Note: the PDK is modified. The flow below ran on ASAP7 with modified .lib files, in which the cells' delays, pin capacitances and power were randomly rescaled. The results are therefore not those of the original ASAP7. The other PDK files (.lef, .gds, wire RC) are unchanged.

File: src/rtl/fx_sequencer.sv
// rtl/fx_sequencer.sv - per-sample effect-chain update sequencer with debounced footswitch toggles
module fx_sequencer #(
  parameter int NUM_FX   = 4,
  parameter int SLOT_GAP = 2,
  parameter int DEBOUNCE = 1000
) (
  input  logic              clk,
  input  logic              reset,
  input  logic              sample_valid,
  input  logic [NUM_FX-1:0] btn,
  output logic [NUM_FX-1:0] fx_update,
  output logic [NUM_FX-1:0] fx_toggle_en,
  output logic [NUM_FX-1:0] fx_enabled,
  output logic              dac_valid,
  output logic              busy,
  output logic              overrun
);

  localparam int KW = (NUM_FX > 1) ? $clog2(NUM_FX) : 1;
  localparam int CW = $clog2(DEBOUNCE + 1);

  localparam logic [KW-1:0]     K_LAST   = KW'(NUM_FX - 1);
  localparam logic [3:0]        GAP_LAST = (SLOT_GAP > 0) ? 4'(SLOT_GAP - 1) : 4'd0;
  localparam logic [CW-1:0]     CNT_MAX  = CW'(DEBOUNCE);
  localparam logic [CW-1:0]     CNT_ARM  = CW'(DEBOUNCE - 1);
  localparam logic [NUM_FX-1:0] SLOT0    = NUM_FX'(1);

  typedef enum logic [1:0] {
    IDLE = 2'd0,
    UPD  = 2'd1,
    GAP  = 2'd2,
    DONE = 2'd3
  } state_t;

  state_t            state;
  logic [KW-1:0]     k;
  logic [3:0]        gap_cnt;
  logic [CW-1:0]     db_cnt [NUM_FX];
  logic [NUM_FX-1:0] pending;
  logic [NUM_FX-1:0] press;
  logic              issue;
  logic              slot_done;

  // A press fires only on the cycle its counter climbs onto DEBOUNCE, so a long hold yields one press.
  always_comb begin
    press = '0;
    for (int i = 0; i < NUM_FX; i++) begin
      press[i] = btn[i] && (db_cnt[i] == CNT_ARM);
    end
  end

  // Toggles go out only from an idle cycle that is not also starting a sample.
  always_comb begin
    issue     = 1'b0;
    slot_done = 1'b0;
    issue     = (state == IDLE) && !sample_valid && (pending != '0);
    slot_done = ((state == UPD) && (SLOT_GAP == 0)) ||
                ((state == GAP) && (gap_cnt == GAP_LAST));
  end

  // Per-button saturating debounce counters; any low level restarts the count.
  always_ff @(posedge clk) begin
    if (reset) begin
      for (int i = 0; i < NUM_FX; i++) db_cnt[i] <= '0;
    end else begin
      for (int i = 0; i < NUM_FX; i++) begin
        if (!btn[i]) begin
          db_cnt[i] <= '0;
        end else if (db_cnt[i] != CNT_MAX) begin
          db_cnt[i] <= db_cnt[i] + 1'b1;
        end
      end
    end
  end

  // Pending presses are held until an idle gap, then issued together and folded into the enables.
  always_ff @(posedge clk) begin
    if (reset) begin
      pending      <= '0;
      fx_toggle_en <= '0;
      fx_enabled   <= '0;
    end else begin
      fx_toggle_en <= issue ? pending : '0;
      if (issue) begin
        fx_enabled <= fx_enabled ^ pending;
      end
      pending <= (issue ? '0 : pending) | press;
    end
  end

  // Slot-walk FSM: update each slot in turn, wait out its settle gap, then flag the DAC.
  always_ff @(posedge clk) begin
    if (reset) begin
      state     <= IDLE;
      k         <= '0;
      gap_cnt   <= '0;
      fx_update <= '0;
      dac_valid <= 1'b0;
      busy      <= 1'b0;
      overrun   <= 1'b0;
    end else begin
      fx_update <= '0;
      dac_valid <= 1'b0;
      overrun   <= (state != IDLE) && sample_valid;
      if (slot_done) begin
        if (k == K_LAST) begin
          state     <= DONE;
          dac_valid <= 1'b1;
        end else begin
          k         <= k + 1'b1;
          state     <= UPD;
          fx_update <= SLOT0 << (k + 1'b1);
        end
      end else begin
        case (state)
          IDLE: begin
            if (sample_valid) begin
              state     <= UPD;
              k         <= '0;
              fx_update <= SLOT0;
              busy      <= 1'b1;
            end
          end
          UPD: begin
            state   <= GAP;
            gap_cnt <= '0;
          end
          GAP: begin
            gap_cnt <= gap_cnt + 1'b1;
          end
          DONE: begin
            state <= IDLE;
            busy  <= 1'b0;
          end
          default: begin
            state <= IDLE;
            busy  <= 1'b0;
          end
        endcase
      end
    end
  end

endmodule

File: config.mk
export PLATFORM = asap7
export DESIGN_NAME = fx_sequencer
export DESIGN_NICKNAME = d
export VERILOG_FILES = /design/src/rtl/fx_sequencer.sv
export SDC_FILE = /design/constraint.sdc
export NUM_CORES = 1
export LEC_CHECK = 0
export ABC_AREA = 1
export BUFFER_PORTS_ARGS = -buffer_cell BUFx2_ASAP7_75t_R
export CAP_MARGIN = 20
export CORE_ASPECT_RATIO = 0.6
export CORE_UTILIZATION = 42
export CORNER = TC
export DETAILED_ROUTE_END_ITERATION = 7
export HOLD_SLACK_MARGIN = 3.0
export PLACE_DENSITY = 0.68
export SLEW_MARGIN = 10
export SYNTH_ARGS = -nofsm -noshare
export SYNTH_HDL_FRONTEND = slang
export SYNTH_SLANG_ARGS = --single-unit
export TC_NLDM_LIB_FILES = /design/modified/asap7sc7p5t_AO_RVT_TT_nldm_211120.lib /design/modified/asap7sc7p5t_INVBUF_RVT_TT_nldm_220122.lib /design/modified/asap7sc7p5t_OA_RVT_TT_nldm_211120.lib /design/modified/asap7sc7p5t_SIMPLE_RVT_TT_nldm_211120.lib /design/modified/asap7sc7p5t_SEQ_RVT_TT_nldm_220123.lib
export TNS_END_PERCENT = 1
File: constraint.sdc
# times in ps, capacitances in fF
create_clock -name clk -period 180 [get_ports clk]
set_clock_uncertainty 15 [all_clocks]
set_input_delay 36 -clock clk [delete_from_list [all_inputs] [get_ports clk]]
set_output_delay 36 -clock clk [all_outputs]
set_load 3 [all_outputs]
File: asap7_excerpts/config.mk
# Excerpt of asap7/config.mk
# The design's config.mk overrides what is set with ?=.
export DONT_USE_CELLS          = *x1p*_ASAP7* *xp*_ASAP7*
export DONT_USE_CELLS          += SDF* ICG*
export IO_PLACER_H             ?= M4
export IO_PLACER_V             ?= M5
export PLACE_DENSITY ?= 0.60
export MIN_ROUTING_LAYER       ?= M2
export MIN_CLK_ROUTING_LAYER   ?= M4
export MAX_ROUTING_LAYER       ?= M7
File: asap7_excerpts/tech.lef
# Excerpt of asap7/lef/asap7_tech_1x_201209.lef
LAYER M2
  TYPE ROUTING ;
  DIRECTION HORIZONTAL ;
  WIDTH 0.018 ;
  PITCH 0.045 0.036 ;
END M2
LAYER M3
  TYPE ROUTING ;
  DIRECTION VERTICAL ;
  PITCH 0.036 ;
  WIDTH 0.018 ;
END M3
LAYER M4
  TYPE ROUTING ;
  DIRECTION HORIZONTAL ;
  PITCH 0.048 ;
  WIDTH 0.024 ;
END M4
LAYER M5
  TYPE ROUTING ;
  DIRECTION VERTICAL ;
  PITCH 0.048 ;
  WIDTH 0.024 ;
END M5
LAYER M6
  TYPE ROUTING ;
  DIRECTION HORIZONTAL ;
  PITCH 0.064 ;
  WIDTH 0.032 ;
END M6
LAYER M7
  TYPE ROUTING ;
  DIRECTION VERTICAL ;
  PITCH 0.064 ;
  WIDTH 0.032 ;
  TYPE ROUTING ;
  DIRECTION VERTICAL ;
END M7
# Excerpt of asap7/lef/asap7sc7p5t_28_R_1x_220121a.lef
SITE asap7sc7p5t
  CLASS CORE ;
  SIZE 0.054 BY 0.270 ;
END asap7sc7p5t
File: asap7_excerpts/setRC.tcl
# Excerpt of asap7/setRC.tcl
# Resistance in kohm and capacitance in fF, per um of wire. Final timing uses extracted values instead.
set_layer_rc -layer M2 -resistance 4.62311E-02 -capacitance 1.84542E-01
set_layer_rc -layer M3 -resistance 3.63251E-02 -capacitance 1.53955E-01
set_layer_rc -layer M4 -resistance 2.03083E-02 -capacitance 1.89434E-01
set_layer_rc -layer M5 -resistance 1.93005E-02 -capacitance 1.71593E-01
set_layer_rc -layer M6 -resistance 1.18619E-02 -capacitance 1.76146E-01
set_layer_rc -layer M7 -resistance 1.25311E-02 -capacitance 1.47030E-01
set_wire_rc -signal -resistance 3.23151E-02 -capacitance 1.73323E-01
set_wire_rc -clock -resistance 5.13971E-02 -capacitance 1.44549E-01
File: asap7_excerpts/modified/cells.lib
/* modified .lib (not the original values) */
/* Excerpt of the modified library that the flow read. Cells: for some kinds of gate, the type with
   the most total area after synthesis of run 1. It also covers part of the worst setup path after
   synthesis of run 1. Some of that path's arcs have their delay table, with only the index points
   near the path's slews and loads. The other tables are samples, cut to their first index points.
   Units and nominal conditions, the same in each file, are given once. Other cells, attributes and
   tables are omitted. */
/* /design/modified/asap7sc7p5t_AO_RVT_TT_nldm_211120.lib (modified) */
library (asap7sc7p5t_AO_RVT_TT_nldm_211120) {
  delay_model : table_lookup;
  capacitive_load_unit (1,ff);
  leakage_power_unit : "1pW";
  time_unit : "1ps";
  voltage_unit : "1V";
  input_threshold_pct_fall : 50;
  input_threshold_pct_rise : 50;
  nom_voltage : 0.7;
  output_threshold_pct_fall : 50;
  output_threshold_pct_rise : 50;
  slew_lower_threshold_pct_fall : 10;
  slew_lower_threshold_pct_rise : 10;
  slew_upper_threshold_pct_fall : 90;
  slew_upper_threshold_pct_rise : 90;
  lu_table_template (delay_template_7x7_x1) {
    variable_1 : input_net_transition;
    variable_2 : total_output_net_capacitance;
  }
  cell (AOI21x1_ASAP7_75t_R) {
    area : 0.11664;
    leakage_power () {
      value : 154.89;
    }
    pin (Y) {
      direction : output;
      function : "(!A1 * !B) + (!A2 * !B)";
      timing () {
        related_pin : "A1";
        timing_sense : negative_unate;
        timing_type : combinational;
        cell_rise (delay_template_7x7_x1) {
          index_1 ("5, 10");
          index_2 ("0.36, 0.72, 1.44");
          values ( \
            "8.63519, 10.2501, 13.3531", \
            "9.95327, 11.5528, 14.6744" \
          );
        }
      }
    }
    pin (A1) {
      direction : input;
      capacitance : 1.1459;
    }
    pin (A2) {
      direction : input;
      capacitance : 0.992188;
    }
    pin (B) {
      direction : input;
      capacitance : 1.1684;
    }
  }
}
/* /design/modified/asap7sc7p5t_INVBUF_RVT_TT_nldm_220122.lib (modified) */
library (asap7sc7p5t_INVBUF_RVT_TT_nldm_211120) {
  lu_table_template (delay_template_7x7_x1) {
    variable_1 : input_net_transition;
    variable_2 : total_output_net_capacitance;
  }
  cell (BUFx2_ASAP7_75t_R) {
    area : 0.0729;
    leakage_power () {
      value : 98.2267;
    }
    pin (Y) {
      direction : output;
      function : "A";
      timing () {
        related_pin : "A";
        timing_sense : positive_unate;
        timing_type : combinational;
        cell_rise (delay_template_7x7_x1) {
          index_1 ("5, 10");
          index_2 ("1.44, 2.88");
          values ( \
            "11.3118, 13.5265", \
            "12.4992, 14.6674" \
          );
        }
      }
    }
    pin (A) {
      direction : input;
      capacitance : 0.443452;
    }
  }
  cell (INVx1_ASAP7_75t_R) {
    area : 0.04374;
    leakage_power () {
      value : 35.8112;
    }
    pin (Y) {
      direction : output;
      function : "!A";
      timing () {
        related_pin : "A";
        timing_sense : negative_unate;
        timing_type : combinational;
        cell_rise (delay_template_7x7_x1) {
          index_1 ("5, 10, 20");
          index_2 ("0.72, 1.44, 2.88");
          values ( \
            "6.90715, 9.84125, 15.5755", \
            "8.69936, 11.6159, 17.3129", \
            "11.5932, 15.2686, 21.1646" \
          );
        }
      }
    }
    pin (A) {
      direction : input;
      capacitance : 0.60133;
    }
  }
}
/* /design/modified/asap7sc7p5t_OA_RVT_TT_nldm_211120.lib (modified) */
library (asap7sc7p5t_OA_RVT_TT_nldm_211120) {
  lu_table_template (delay_template_7x7_x1) {
    variable_1 : input_net_transition;
    variable_2 : total_output_net_capacitance;
  }
  cell (OAI21x1_ASAP7_75t_R) {
    area : 0.11664;
    leakage_power () {
      value : 78.4476;
    }
    pin (Y) {
      direction : output;
      function : "(!A1 * !A2) + (!B)";
      timing () {
        related_pin : "A2";
        timing_sense : negative_unate;
        timing_type : combinational;
        cell_fall (delay_template_7x7_x1) {
          index_1 ("5, 10, 20, 40");
          index_2 ("5.76, 11.52");
          values ( \
            "20.7844, 35.9837", \
            "21.9589, 37.1671", \
            "24.2305, 39.4911", \
            "28.7376, 43.9475" \
          );
        }
      }
    }
    pin (A1) {
      direction : input;
      capacitance : 0.978912;
    }
    pin (A2) {
      direction : input;
      capacitance : 0.838197;
    }
    pin (B) {
      direction : input;
      capacitance : 1.10061;
    }
  }
}
/* /design/modified/asap7sc7p5t_SIMPLE_RVT_TT_nldm_211120.lib (modified) */
library (asap7sc7p5t_SIMPLE_RVT_TT_nldm_211120) {
  lu_table_template (delay_template_7x7_x1) {
    variable_1 : input_net_transition;
    variable_2 : total_output_net_capacitance;
  }
  power_lut_template (power_template_7x7_x1) {
    variable_1 : input_transition_time;
    variable_2 : total_output_net_capacitance;
  }
  cell (AND2x2_ASAP7_75t_R) {
    area : 0.08748;
    pin (Y) {
      direction : output;
      function : "(A * B)";
      timing () {
        related_pin : "A";
        timing_sense : positive_unate;
        timing_type : combinational;
        cell_fall (delay_template_7x7_x1) {
          index_1 ("5, 10, 20");
          index_2 ("1.44, 2.88");
          values ( \
            "14.9939, 17.3429", \
            "16.2938, 18.7153", \
            "19.0647, 21.3986" \
          );
        }
      }
    }
    pin (A) {
      direction : input;
      capacitance : 0.45916;
    }
    pin (B) {
      direction : input;
      capacitance : 0.500006;
    }
  }
  cell (AND2x4_ASAP7_75t_R) {
    area : 0.1458;
    pin (Y) {
      direction : output;
      function : "(A * B)";
      timing () {
        related_pin : "A";
        timing_sense : positive_unate;
        timing_type : combinational;
        cell_fall (delay_template_7x7_x1) {
          index_1 ("40, 80, 160");
          index_2 ("2.88, 5.76");
          values ( \
            "23.5842, 25.9116", \
            "30.7207, 33.296", \
            "40.9808, 43.7835" \
          );
        }
      }
    }
    pin (A) {
      direction : input;
      capacitance : 0.971679;
    }
    pin (B) {
      direction : input;
      capacitance : 0.937096;
    }
  }
  cell (AND3x1_ASAP7_75t_R) {
    area : 0.08748;
    leakage_power () {
      value : 115.874;
    }
    pin (Y) {
      direction : output;
      function : "(A * B * C)";
      internal_power () {
        related_pin : "C";
        rise_power (power_template_7x7_x1) {
          index_1 ("5, 10");
          index_2 ("0.72, 1.44");
          values ( \
            "0.106726, 0.111382", \
            "0.103217, 0.107659" \
          );
        }
      }
    }
    pin (A) {
      direction : input;
      capacitance : 0.560267;
    }
    pin (B) {
      direction : input;
      capacitance : 0.525364;
    }
    pin (C) {
      direction : input;
      capacitance : 0.524675;
    }
  }
  cell (NAND2x1_ASAP7_75t_R) {
    area : 0.08748;
    leakage_power () {
      value : 59.3031;
    }
    pin (Y) {
      direction : output;
      function : "(!A) + (!B)";
      timing () {
        related_pin : "A";
        timing_sense : negative_unate;
        timing_type : combinational;
        cell_rise (delay_template_7x7_x1) {
          index_1 ("5, 10");
          index_2 ("0.72, 1.44");
          values ( \
            "11.311, 14.542", \
            "13.1808, 16.5179" \
          );
        }
      }
    }
    pin (A) {
      direction : input;
      capacitance : 0.802048;
    }
    pin (B) {
      direction : input;
      capacitance : 0.802168;
    }
  }
  cell (NOR2x1_ASAP7_75t_R) {
    area : 0.08748;
    leakage_power () {
      value : 54.1614;
    }
    pin (Y) {
      direction : output;
      function : "(!A * !B)";
      timing () {
        related_pin : "A";
        timing_sense : negative_unate;
        timing_type : combinational;
        cell_rise (delay_template_7x7_x1) {
          index_1 ("5, 10");
          index_2 ("0.72, 1.44, 2.88");
          values ( \
            "7.12204, 9.27502, 13.5164", \
            "8.27587, 10.4459, 14.7093" \
          );
        }
      }
      internal_power () {
        related_pin : "B";
        rise_power (power_template_7x7_x1) {
          index_1 ("5, 10, 20");
          index_2 ("0.72, 1.44");
          values ( \
            "0.234923, 0.239528", \
            "0.227475, 0.23456", \
            "0.222362, 0.226136" \
          );
        }
      }
    }
    pin (A) {
      direction : input;
      capacitance : 1.23167;
    }
    pin (B) {
      direction : input;
      capacitance : 1.25113;
    }
  }
  cell (OR4x1_ASAP7_75t_R) {
    area : 0.10206;
    leakage_power () {
      value : 74.6146;
    }
    pin (Y) {
      direction : output;
      function : "(A) + (B) + (C) + (D)";
      timing () {
        related_pin : "A";
        timing_sense : positive_unate;
        timing_type : combinational;
        cell_rise (delay_template_7x7_x1) {
          index_1 ("5, 10, 20");
          index_2 ("0.72, 1.44, 2.88");
          values ( \
            "11.742, 14.4091, 19.4751", \
            "13.2165, 15.8711, 20.9418", \
            "15.7525, 18.4086, 23.4859" \
          );
        }
      }
    }
    pin (A) {
      direction : input;
      capacitance : 0.608098;
    }
    pin (B) {
      direction : input;
      capacitance : 0.562892;
    }
    pin (C) {
      direction : input;
      capacitance : 0.558733;
    }
    pin (D) {
      direction : input;
      capacitance : 0.578577;
    }
  }
  cell (XOR2x2_ASAP7_75t_R) {
    area : 0.16038;
    leakage_power () {
      value : 256.046;
    }
    pin (Y) {
      direction : output;
      function : "(A * !B) + (!A * B)";
      timing () {
        related_pin : "A";
        timing_sense : positive_unate;
        timing_type : combinational;
        when : "!B";
        cell_rise (delay_template_7x7_x1) {
          index_1 ("5, 10");
          index_2 ("1.44, 2.88, 5.76");
          values ( \
            "18.5898, 21.7426, 27.1459", \
            "19.5633, 22.7139, 28.1172" \
          );
        }
      }
    }
    pin (A) {
      direction : input;
      capacitance : 0.966879;
    }
    pin (B) {
      direction : input;
      capacitance : 1.02063;
    }
  }
}
/* /design/modified/asap7sc7p5t_SEQ_RVT_TT_nldm_220123.lib (modified) */
library (asap7sc7p5t_SEQ_RVT_TT_nldm_220123) {
  lu_table_template (delay_template_7x7) {
    variable_1 : input_net_transition;
    variable_2 : total_output_net_capacitance;
  }
  power_lut_template (passive_power_template_7x1) {
    variable_1 : input_transition_time;
  }
  cell (DFFHQNx1_ASAP7_75t_R) {
    area : 0.2916;
    leakage_power () {
      value : 176.897;
    }
    pin (QN) {
      direction : output;
      function : "IQN";
      timing () {
        related_pin : "CLK";
        timing_sense : non_unate;
        timing_type : rising_edge;
        cell_fall (delay_template_7x7) {
          index_1 ("5, 10, 20");
          index_2 ("1.44, 2.88, 5.76");
          values ( \
            "45.5662, 53.0504, 64.2341", \
            "47.1299, 54.6148, 65.7988", \
            "50.0755, 57.5589, 68.7457" \
          );
        }
      }
    }
    pin (CLK) {
      direction : input;
      capacitance : 0.460494;
      internal_power () {
        when : "(!D * !QN)";
        fall_power (passive_power_template_7x1) {
          index_1 ("5, 10, 20");
          values ( \
            "0.728773, 0.724414, 0.716923" \
          );
        }
      }
    }
    pin (D) {
      direction : input;
      capacitance : 0.542057;
    }
    ff (IQN,IQNN) {
      clocked_on : "CLK";
      next_state : "!D";
    }
  }
}
# results with the modified .lib
Cells and area after synthesis of run 1, for the excerpt's cell types
{"lib_cell": "DFFHQNx1", "count": 67, "area_um2": 19.537}
{"lib_cell": "NOR2x1", "count": 52, "area_um2": 4.549}
{"lib_cell": "AND3x1", "count": 48, "area_um2": 4.199}
{"lib_cell": "INVx1", "count": 64, "area_um2": 2.799}
{"lib_cell": "NAND2x1", "count": 26, "area_um2": 2.274}
{"lib_cell": "OAI21x1", "count": 17, "area_um2": 1.983}
{"lib_cell": "XOR2x2", "count": 11, "area_um2": 1.764}
{"lib_cell": "AND2x2", "count": 19, "area_um2": 1.662}
{"lib_cell": "AOI21x1", "count": 8, "area_um2": 0.933}
{"lib_cell": "BUFx2", "count": 8, "area_um2": 0.583}
{"lib_cell": "OR4x1", "count": 2, "area_um2": 0.204}
{"lib_cell": "AND2x4", "count": 1, "area_um2": 0.146}
{"lib_cell": "other types (20)", "count": 66, "area_um2": 7.742}
{"lib_cell": "all cells", "count": 389, "area_um2": 48.376}

Cell delays on the worst setup path before layout of run 1
Ideal clock, no wire load.
{"block": "synth_launch", "path_kind": "register to register", "launch_clock_arrival_ps": 0.0}
{"lib_cell": "DFFHQNx1", "arc": "CLK to QN", "edge_in_out": "rise to fall", "input_slew_ps": 0.0, "fanout": 4, "load_fF": 4.40, "arc_delay_ps": 57.4, "t_out_ps": 57.4}
{"lib_cell": "AND2x4", "arc": "A to Y", "edge_in_out": "fall to fall", "input_slew_ps": 40.1, "fanout": 2, "load_fF": 1.97, "arc_delay_ps": 22.9, "t_out_ps": 80.2}
{"lib_cell": "AND2x2", "arc": "A to Y", "edge_in_out": "fall to fall", "input_slew_ps": 6.9, "fanout": 2, "load_fF": 1.29, "arc_delay_ps": 15.2, "t_out_ps": 95.5}
{"lib_cell": "NAND2x1", "arc": "A to Y", "edge_in_out": "fall to rise", "input_slew_ps": 7.1, "fanout": 1, "load_fF": 0.84, "arc_delay_ps": 12.6, "t_out_ps": 108.1}
{"lib_cell": "OAI21x1", "arc": "A2 to Y", "edge_in_out": "rise to fall", "input_slew_ps": 15.6, "fanout": 6, "load_fF": 8.02, "arc_delay_ps": 29.2, "t_out_ps": 137.3}
{"lib_cell": "OAI21x1", "arc": "A1 to Y", "edge_in_out": "fall to rise", "input_slew_ps": 50.2, "fanout": 1, "load_fF": 0.54, "arc_delay_ps": 18.6, "t_out_ps": 155.9}
{"block": "synth_capture", "t_arrival_ps": 155.9, "required_time_ps": 145.8, "slack_ps": -10.2}

# results with the modified .lib
==> flow_summary.toml, run 1 <==
[routing]
firstDrtPassIters = 4
drt_first_iter_violations = 60
wl_per_cell_um = 1.40
vias = 3166
ant_nets = 0
viasPerCell = 5.87
drc = 0
drt_wl_total_um = 752

[grt]
grt_use_total_pct = 5.97
grt_pass1_wl_um = 1280
overflow = 0
grt_max_degree = 13
grt_pass1_vias = 3029

[worst_setup_path]
cpMaxStageDelayCell = "DFFHQNx1"
path_class = "reg2out"
start_kind = "flip-flop"
r2r_cells = 7
cp.required_ps = 129
worstPathArrival_ps = 127
worst-path-max-fanout = 3
max_stage_delay_ps = 58
crit_chain = "INVx1, BUFx3"
cp-end-kind = "primary output"

[placement]
gp_congestion = 0.568
placed_cell_area_um2 = 56.2
port_buffers = 21
place_hpwl_um = 605
placed_cells = 519

[layout]
nets = 481
layout-drive-gt1-share_pct = 34.9
area_growth_pct = 21.8
n_fill_cell = 576
stdcell_area_um2 = 58.9
n_antenna_cell = 0
instances_no_fill = 539

[floorplanning]
die_w_um = 15.9
rows = 30
ios = 22
initial_core_util_pct = 43.2
core_area_um2 = 112
die_area_um2 = 164
die_h_um = 10.3

[pwr]
p_per_area_nw_per_um2 = 17800
vdd_drop_max_mv = 4.98
total_power_uw = 1050
p_leak_uw = 0.0476

[synth]
async_flop_share_pct = 0
yosysTopAreaCell = "DFFHQNx1"
ys_ff_latch = 67
yosysSeqAreaShare_pct = 40.4
synth-main-ff-cell = "DFFHQNx1"
syn_avg_cell_area_um2 = 0.124
ys_top_cells_by_area = "DFFHQNx1 (40%), NOR2x1 (9.4%), AND3x1 (8.7%)"
netlist_area_um2 = 48.4
synth_common_cells = "DFFHQNx1 (67), INVx1 (64), NOR2x1 (52), AND3x1 (48), NAND2x1 (26)"
synth_cells = 389
synth_top_area_share_pct = 40.4
yosysWarnings = 1
yosysUniqueCellTypes = 32
synth.most_common_cell = "DFFHQNx1"
synth_nets = 396

[timing]
slew-limit-headroom_pct = 85.3
setup_viol = 0
worst_pin_slew_ps = 47.0
maxSlewViolCount = 0
period_share_pct = 98.7
period_needed_ps = 178
setup_tns_ps = 0
finalHoldViolations = 0
rsz0062_at_grt = "yes"
clock.fmax_mhz = 5630

[clocking]
ctsRootBufferMaster = "BUFx4"
cts_tree = "done"
insertion_delay_ps = 39
htree_levels = 3
path_clk_slew_ps = 16
clockBufferDepth = 2
cts.sinks = 67
cts_inserted_buffers = 9

[worst_hold_path]
holdPathStages = 3
worstHoldPathType = "in2reg"

[job]
drv_cap = 0

[run_status]
status = "finished clean"
-- worst max-delay path, delay by kind of cell, from the launching register on --
family                 cells  cell delay (ps)
flip-flops                 1               58
buffers and inverters      2               29
-- kinds of logic after synthesis --
group                     share of synthesized area, %
AOI/OAI and AO/OA                                 11.8
DFF                                               40.4
buffers and inverters                             9.19
xor gates and xnor gates                          3.98
and+or+nand+nor                                   34.6
-- metrics by stage --
step,util (%),hold slack [ps],worst slack (ps)
after floorplan,-,29.0,-4.24
after global placement,50.2,40.1,2.43
after detailed placement,50.2,39.6,2.02
after CTS,52.4,3.05,-1.06
after global routing,52.6,9.57,-4.28
final,52.6,11.0,2.31
-- path summary, 6_finish.rpt --
kind,startpoint,to,slack [ps]
max,fx_enabled[1],fx_enabled[1],2
min,sample_valid,fx_update[0],11
max reg2reg,state[0],k[0],4
min reg2reg,pending[0],pending[0],40
-- what timing repair did --
| item | CTS | global route |
|---|---|---|
| hold endpoints to repair | 0 | 1 |
| pin swaps | 0 | 2 |
| endpoints found under the setup margin | 3 | 12 |
| gates resized for setup | 2 | 1 |
| setup buffers | 1 | 2 |
| gates cloned | 0 | 0 |
| hold buffers | 0 | 1 |
-- report_power, final --
part | switching (uW) | internal (uW) | leakage (uW) | total [uW]
Clock | 163 | 227 | 0.00224 | 390
Combinational | 43.7 | 36.1 | 0.0341 | 79.8
Sequential | 5.01 | 573 | 0.0113 | 578
Total | 211 | 837 | 0.0476 | 1050
-- layer usage --
| metal | up-vias | GRT usage, % | routed length, um |
|---|---|---|---|
| M7 | - | 0 | 0 |
| M4 | 23 | 2.52 | 53 |
| M5 | 0 | 1.84 | 20 |
| M1 | 1388 | - | - |
| M2 | 1659 | 14.9 | 357 |
| M6 | 0 | 0 | 0 |
| M3 | 96 | 10.2 | 321 |
-- state kept, by name (all words and copies together), names as in the netlist, 2 cells and up --
register,flops
db_cnt,40
fx_toggle_en,4
fx_enabled,4
gap_cnt,4
state,2
pending,4
k,2
fx_update,4
-- placed cells by master (no fill, tap or decap), types with 7 or more instances in the layout --
master and n:
AO21x1 10, DFFHQNx1 67, BUFx2 20, XOR2x2 11, NAND2x1 26, NOR3x1 9, AOI21x1 8, AND2x2 18
BUFx4 9, INVx1 63, INVx2 7, AND3x1 48, BUFx3 62, NOR2x1 52, OA21x2 12, OAI21x1 17
-- cell type report --
cell class                      count  area [um^2]  area share [%]
Multi-Input combinational cell    239         24.6            41.7
Inverter                           72         3.46            5.87
Clock inverter                      3        0.262           0.446
Sequential cell                    67         19.5            33.2
Timing Repair Buffer               85         7.32            12.4
Clock buffer                       13         2.03            3.44
Tap cell                           60         1.75            2.97
No activity file was read; power rests on OpenSTA's default activity.
==> run 2, diff against run 1 <==
Settings changed: PLACE_DENSITY 0.68 to 0.66.
Clock period 180 ps to 200 ps, I/O delays scaled along.
# results with the modified .lib
==> run 2 against run 1 <==
  * Setup slack better by 14 ps
  * Sequential power is 9.7% lower
  * Critical path type is now reg2reg
  * Hold slack worse by 0.19 ps
  * First-iteration DRC count is 17% higher
  * Clock power is 33% lower
  * Total power is 19% lower
  * Sequential cell count stayed put
  * Clock-buffer cell count stayed put
  * Die area stayed put
  * Via count is 6.2% lower
==> flow_summary.toml, run 2 (synthesized netlist as in run 1, its figures left out) <==
[clocking]
cts.sinks = 67
ctsRootBufferMaster = "BUFx4"
htree_levels = 3
cts_resized = 0
clockBufferDepth = 2
path_clk_slew_ps = 14
holdBufCountCts = 0
cts_tree = "done"
post-cts-setup-buffers = 0
insertion_delay_ps = 38
cts_inserted_buffers = 9

[floorplanning]
core_area_um2 = 112
die_h_um = 10.3
initial_core_util_pct = 43.2
die_area_um2 = 164
ios = 22
die_w_um = 15.9
rows = 30

[routing]
viasPerCell = 5.95
firstDrtPassIters = 2
wl_per_cell_um = 1.44
drt_wl_total_um = 721
ant_nets = 0
vias = 2971
drt_first_iter_violations = 70
drc = 0

[worst_hold_path]
worstHoldPathType = "in2reg"
hp-start = "btn[1]"
holdPathStages = 3
hold_end = "db_cnt[1][9]"

[timing]
period_needed_ps = 184
finalHoldViolations = 0
rsz0062_at_grt = "no"
clock.fmax_mhz = 5430
period_share_pct = 92.1
setup_tns_ps = 0
slew-limit-headroom_pct = 84.2
maxSlewViolCount = 0
setup_viol = 0
worst_pin_slew_ps = 50.5
worst_hold_slack_ps = 10.8

[worst_setup_path]
cpMaxStageDelayCell = "DFFHQNx1"
r2r_end = "db_cnt[0][2]"
cp-end-kind = "flip-flop"
cp_top_family = "flip-flops"
worst-path-max-fanout = 4
start_kind = "flip-flop"
r2r_cells = 6
worstPathArrival_ps = 197
reg2reg_from = "db_cnt[0][0]"
max_stage_delay_ps = 63
path_class = "reg2reg"
worst-path-buf-inv = 1
cp.required_ps = 213
crit_chain = "AND2x4, AND2x2, NAND2x1, OAI21x1, BUFx3, NOR3x1"
reg2reg_slack_ps = 16

[grt]
grt_use_total_pct = 5.81
grt_pass1_vias = 2800
busiest_layer = "M2"
m3_usage_pct = 9.63
use_m2_pct = 14.5
grt_max_degree = 15
overflow = 0
grt_pass1_wl_um = 1230
grt_use_m4_pct = 2.61

[layout]
n_fill_cell = 601
final_cell_mix = "DFFHQNx1 (67), INVx1 (64), NOR2x1 (52), AND3x1 (48), NAND2x1 (26)"
n_antenna_cell = 0
largest_register_ffs = 40
layout_commonest_cell = "DFFHQNx1"
top_register = "db_cnt"
layout-drive-gt1-share_pct = 28.7
area_growth_pct = 12.4
nets = 442

[placement]
place_hpwl_um = 566
gp_congestion = 0.570
port_buffers = 21

[run_status]
status = "finished clean"

[pwr]
vdd_drop_max_mv = 4.77
p_per_area_nw_per_um2 = 15500
p_leak_uw = 0.0409

[job]
drv_cap = 0
==> run 2: metal layers <==
metal  wire, um  up-vias
M7            0        -
M5           20        0
M4           52       19
M1            -     1309
M2          355     1561
M6            0        0
M3          293       82
==> run 2: power by group <==
group          internal [uW]  total, uW  leakage (uW)  switching (uW)
clock network            133        261       0.00137             128
registers                517        522        0.0113            4.92
logic                   24.8       61.5        0.0282            36.7
==> run 2: worst max path at each step <==
stage	start	to	slack, ps	depth (start not counted)
floorplan	db_cnt[0][0]	db_cnt[0][7]	10	5
global placement	db_cnt[0][0]	db_cnt[0][2]	15	6
detailed placement	db_cnt[0][0]	db_cnt[0][2]	12	6
CTS	fx_enabled[2]	fx_enabled[2]	15	2
global route	fx_enabled[2]	fx_enabled[2]	9	2
finish	db_cnt[0][0]	db_cnt[0][2]	16	6
==> run 2: area by class of cell <==
type                       count  area [um^2]  area share [%]
multi-input combinational    239         24.4            44.8
sequential                    67         19.5            35.9
timing repair buffer          46         3.72            6.83
inverter                      72         3.43            6.30
tap                           60         1.75            3.22
clock buffer                  13         1.46            2.68
clock inverter                 2        0.117           0.214
==> run 2: tightest hold or removal path, cell delays in order <==
cell,delay [ps]
BUFx2,11
NAND2x2,15
NOR2x1,9
==> run 2: per-stage QoR <==
stage,setup slack [ps],total power (uW),cell area (um^2),util [%],cells
final,15.9,845,54.4,48.6,499
after global placement,14.7,598,52.8,47.2,484
after floorplan,9.84,585,48.4,-,389
after detailed placement,12.3,598,52.8,47.2,484
after global routing,9.36,866,54.4,48.6,499
after CTS,14.7,852,54.4,48.6,499
==> run 3, diff against run 2 <==
Settings changed: GPL_TIMING_DRIVEN set to 0, SETUP_SLACK_MARGIN set to 40.0.
# results with the modified .lib
==> run 3 against run 2 <==
  * Register-to-register slack better by 8 ps
  * Maximum frequency is 4.5% higher
  * Final area is 5.4% higher
  * Largest cell class unchanged
  * Sequential cell count stayed put
  * Routed wire length is 4.3% higher
  * Total power is 10% higher
  * Cell count is 3.6% higher
  * Die area stayed put
  * Critical path depth is 1 higher
  * Clock power is 30% higher
  * Combinational power is 17% higher
  * Sequential power hardly changed
==> flow_summary.toml, run 3 (synthesized netlist as in run 1, its figures left out) <==
[run_status]
status = "finished clean"

[worst_setup_path]
crit_start = "state[0]"
worstPathArrival_ps = 191
cp.required_ps = 215
r2r_cells = 7
cp-end-kind = "flip-flop"
reg2reg_slack_ps = 24
start_kind = "flip-flop"
path_class = "reg2reg"
reg2reg_from = "state[0]"
worst-path-max-fanout = 10
r2r_end = "k[0]"
crit_path_end = "k[0]"

[floorplanning]
die_area_um2 = 164
die_w_um = 15.9
ios = 22
rows = 30
initial_core_util_pct = 43.2
core_area_um2 = 112
die_h_um = 10.3

[grt]
busiest_layer = "M2"
grt_pass1_wl_um = 1290
grt_use_m4_pct = 2.52
grt_pass1_vias = 2937
overflow = 0
grt_use_total_pct = 5.99
m3_usage_pct = 10.4
use_m2_pct = 14.7
grt_max_degree = 13

[routing]
vias = 3162
drc = 0
drt_wl_total_um = 752
firstDrtPassIters = 3
ant_nets = 0
wl_per_cell_um = 1.45
wirelength_m2_um = 344
viasPerCell = 6.12
drt_first_iter_violations = 53
wl_m3_um = 331
wl_m4_um = 58

[pwr]
p_per_area_nw_per_um2 = 16200
power_frac_comb_pct = 7.7
p_leak_uw = 0.0450
total_power_uw = 931
clock_power_share_pct = 36.4
pwr-share-seq_pct = 55.9
intPower_uw = 740
vdd_drop_max_mv = 4.32
swShare_pct = 20.5
p_switching_uw = 191

[placement]
placed_cell_area_um2 = 51.8
place_hpwl_um = 531
pre_cts_ws_ps = 2.12
port_buffers = 20
gp_congestion = 0.560

[timing]
slew-limit-headroom_pct = 84.5
clock.fmax_mhz = 5670
worst_pin_slew_ps = 49.5
maxSlewViolCount = 0
period_share_pct = 88.1
rsz0062_at_grt = "yes"
setup_tns_ps = 0
period_needed_ps = 176
setup_viol = 0
setup_ws_ps = 23.7
finalHoldViolations = 0

[clocking]
cts.sinks = 67
htree_levels = 3
insertion_delay_ps = 39
path_clk_slew_ps = 15
clockBufferDepth = 2
cts_tree = "done"
ctsRootBufferMaster = "BUFx4"
cts_inserted_buffers = 9

[layout]
largest_register_ffs = 40
stdcell_area_um2 = 57.3
multiInputGateArea_um2 = 24.8
seqCellArea_um2 = 19.5
n_fill_cell = 548
area_growth_pct = 18.5
final_cell_mix = "DFFHQNx1 (67), INVx1 (60), NOR2x1 (52), AND3x1 (47), BUFx2 (29)"
n_antenna_cell = 0
layout_commonest_cell = "DFFHQNx1"
layout-drive-gt1-share_pct = 32.8
post-route-util_pct = 51.2
nets = 459
top_register = "db_cnt"

[job]
drv_cap = 0

[worst_hold_path]
worstHoldPathType = "in2reg"
==> run 3: cell count changes in the layout (fill, tap and decap cells not counted), sizes merged <==
cell	delta
BUF	+16
INV	+2
==> run 3: area by class of cell <==
| cell class | instances | area share (%) |
|---|---|---|
| multi-input combinational | 239 | 43.3 |
| timing repair buffer | 52 | 7.81 |
| buffer | 11 | 1.88 |
| tap | 60 | 3.05 |
| inverter | 72 | 6.10 |
| clock buffer | 12 | 3.28 |
| clock inverter | 4 | 0.534 |
| sequential | 67 | 34.1 |
==> run 3: how the worst min path moves through the flow <==
stage | from | endpoint | slack (ps) | cells past startpoint
2_1_floorplan | reset | gap_cnt[0] | 33 | 2
6_report | btn[1] | db_cnt[1][9] | 10 | 3
3_3_place_gp | reset | gap_cnt[1] | 34 | 2
3_5_place_dp | reset | gap_cnt[1] | 34 | 2
5_1_grt | btn[1] | db_cnt[1][9] | 9 | 3
4_1_cts | btn[1] | db_cnt[1][9] | 8 | 3
==> run 3: critical path: stages (launching register included) <==
cell and delay (ps):
DFFHQNx1 57, INVx2 15, NOR2x1 11, AND3x1 14, BUFx6f 13, AND2x4 15
OAI21x1 10, AND2x2 15
==> run 3: stage by stage <==
step                      std cells  hold WS, ps
final                           517         9.87
after global routing            517         8.58
after CTS                       514         8.49
after detailed placement        469         34.3
after global placement          469         33.9
after floorplan                 389         33.0
==> run 3: metal layers <==
| layer | vias to the layer above | part of all wire, % |
|---|---|---|
| M7 | - | 0 |
| M6 | 0 | 0 |
| M5 | 0 | 2.3 |
| M4 | 19 | 7.7 |
| M3 | 119 | 44 |
| M2 | 1681 | 46 |
| M1 | 1343 | - |
==> run 3: repair_timing <==
action | in CTS | in global routing
resized for setup | 5 | 4
hold buffers | 2 | 0
setup buffers | 27 | 3
endpoints found under the setup margin | 73 | 73
pin swaps | 7 | 3
hold endpoints to repair | 4 | 0
==> run 3: power groups by stage <==
stage          Sequential [uW]  Clock [uW]  Combinational, uW
4_1_cts                    520         346               70.0
2_1_floorplan              537           0               48.6
6_report                   520         339               71.9
3_5_place_dp               537           0               57.4
3_3_place_gp               537           0               56.9
5_1_grt                    520         358               75.4
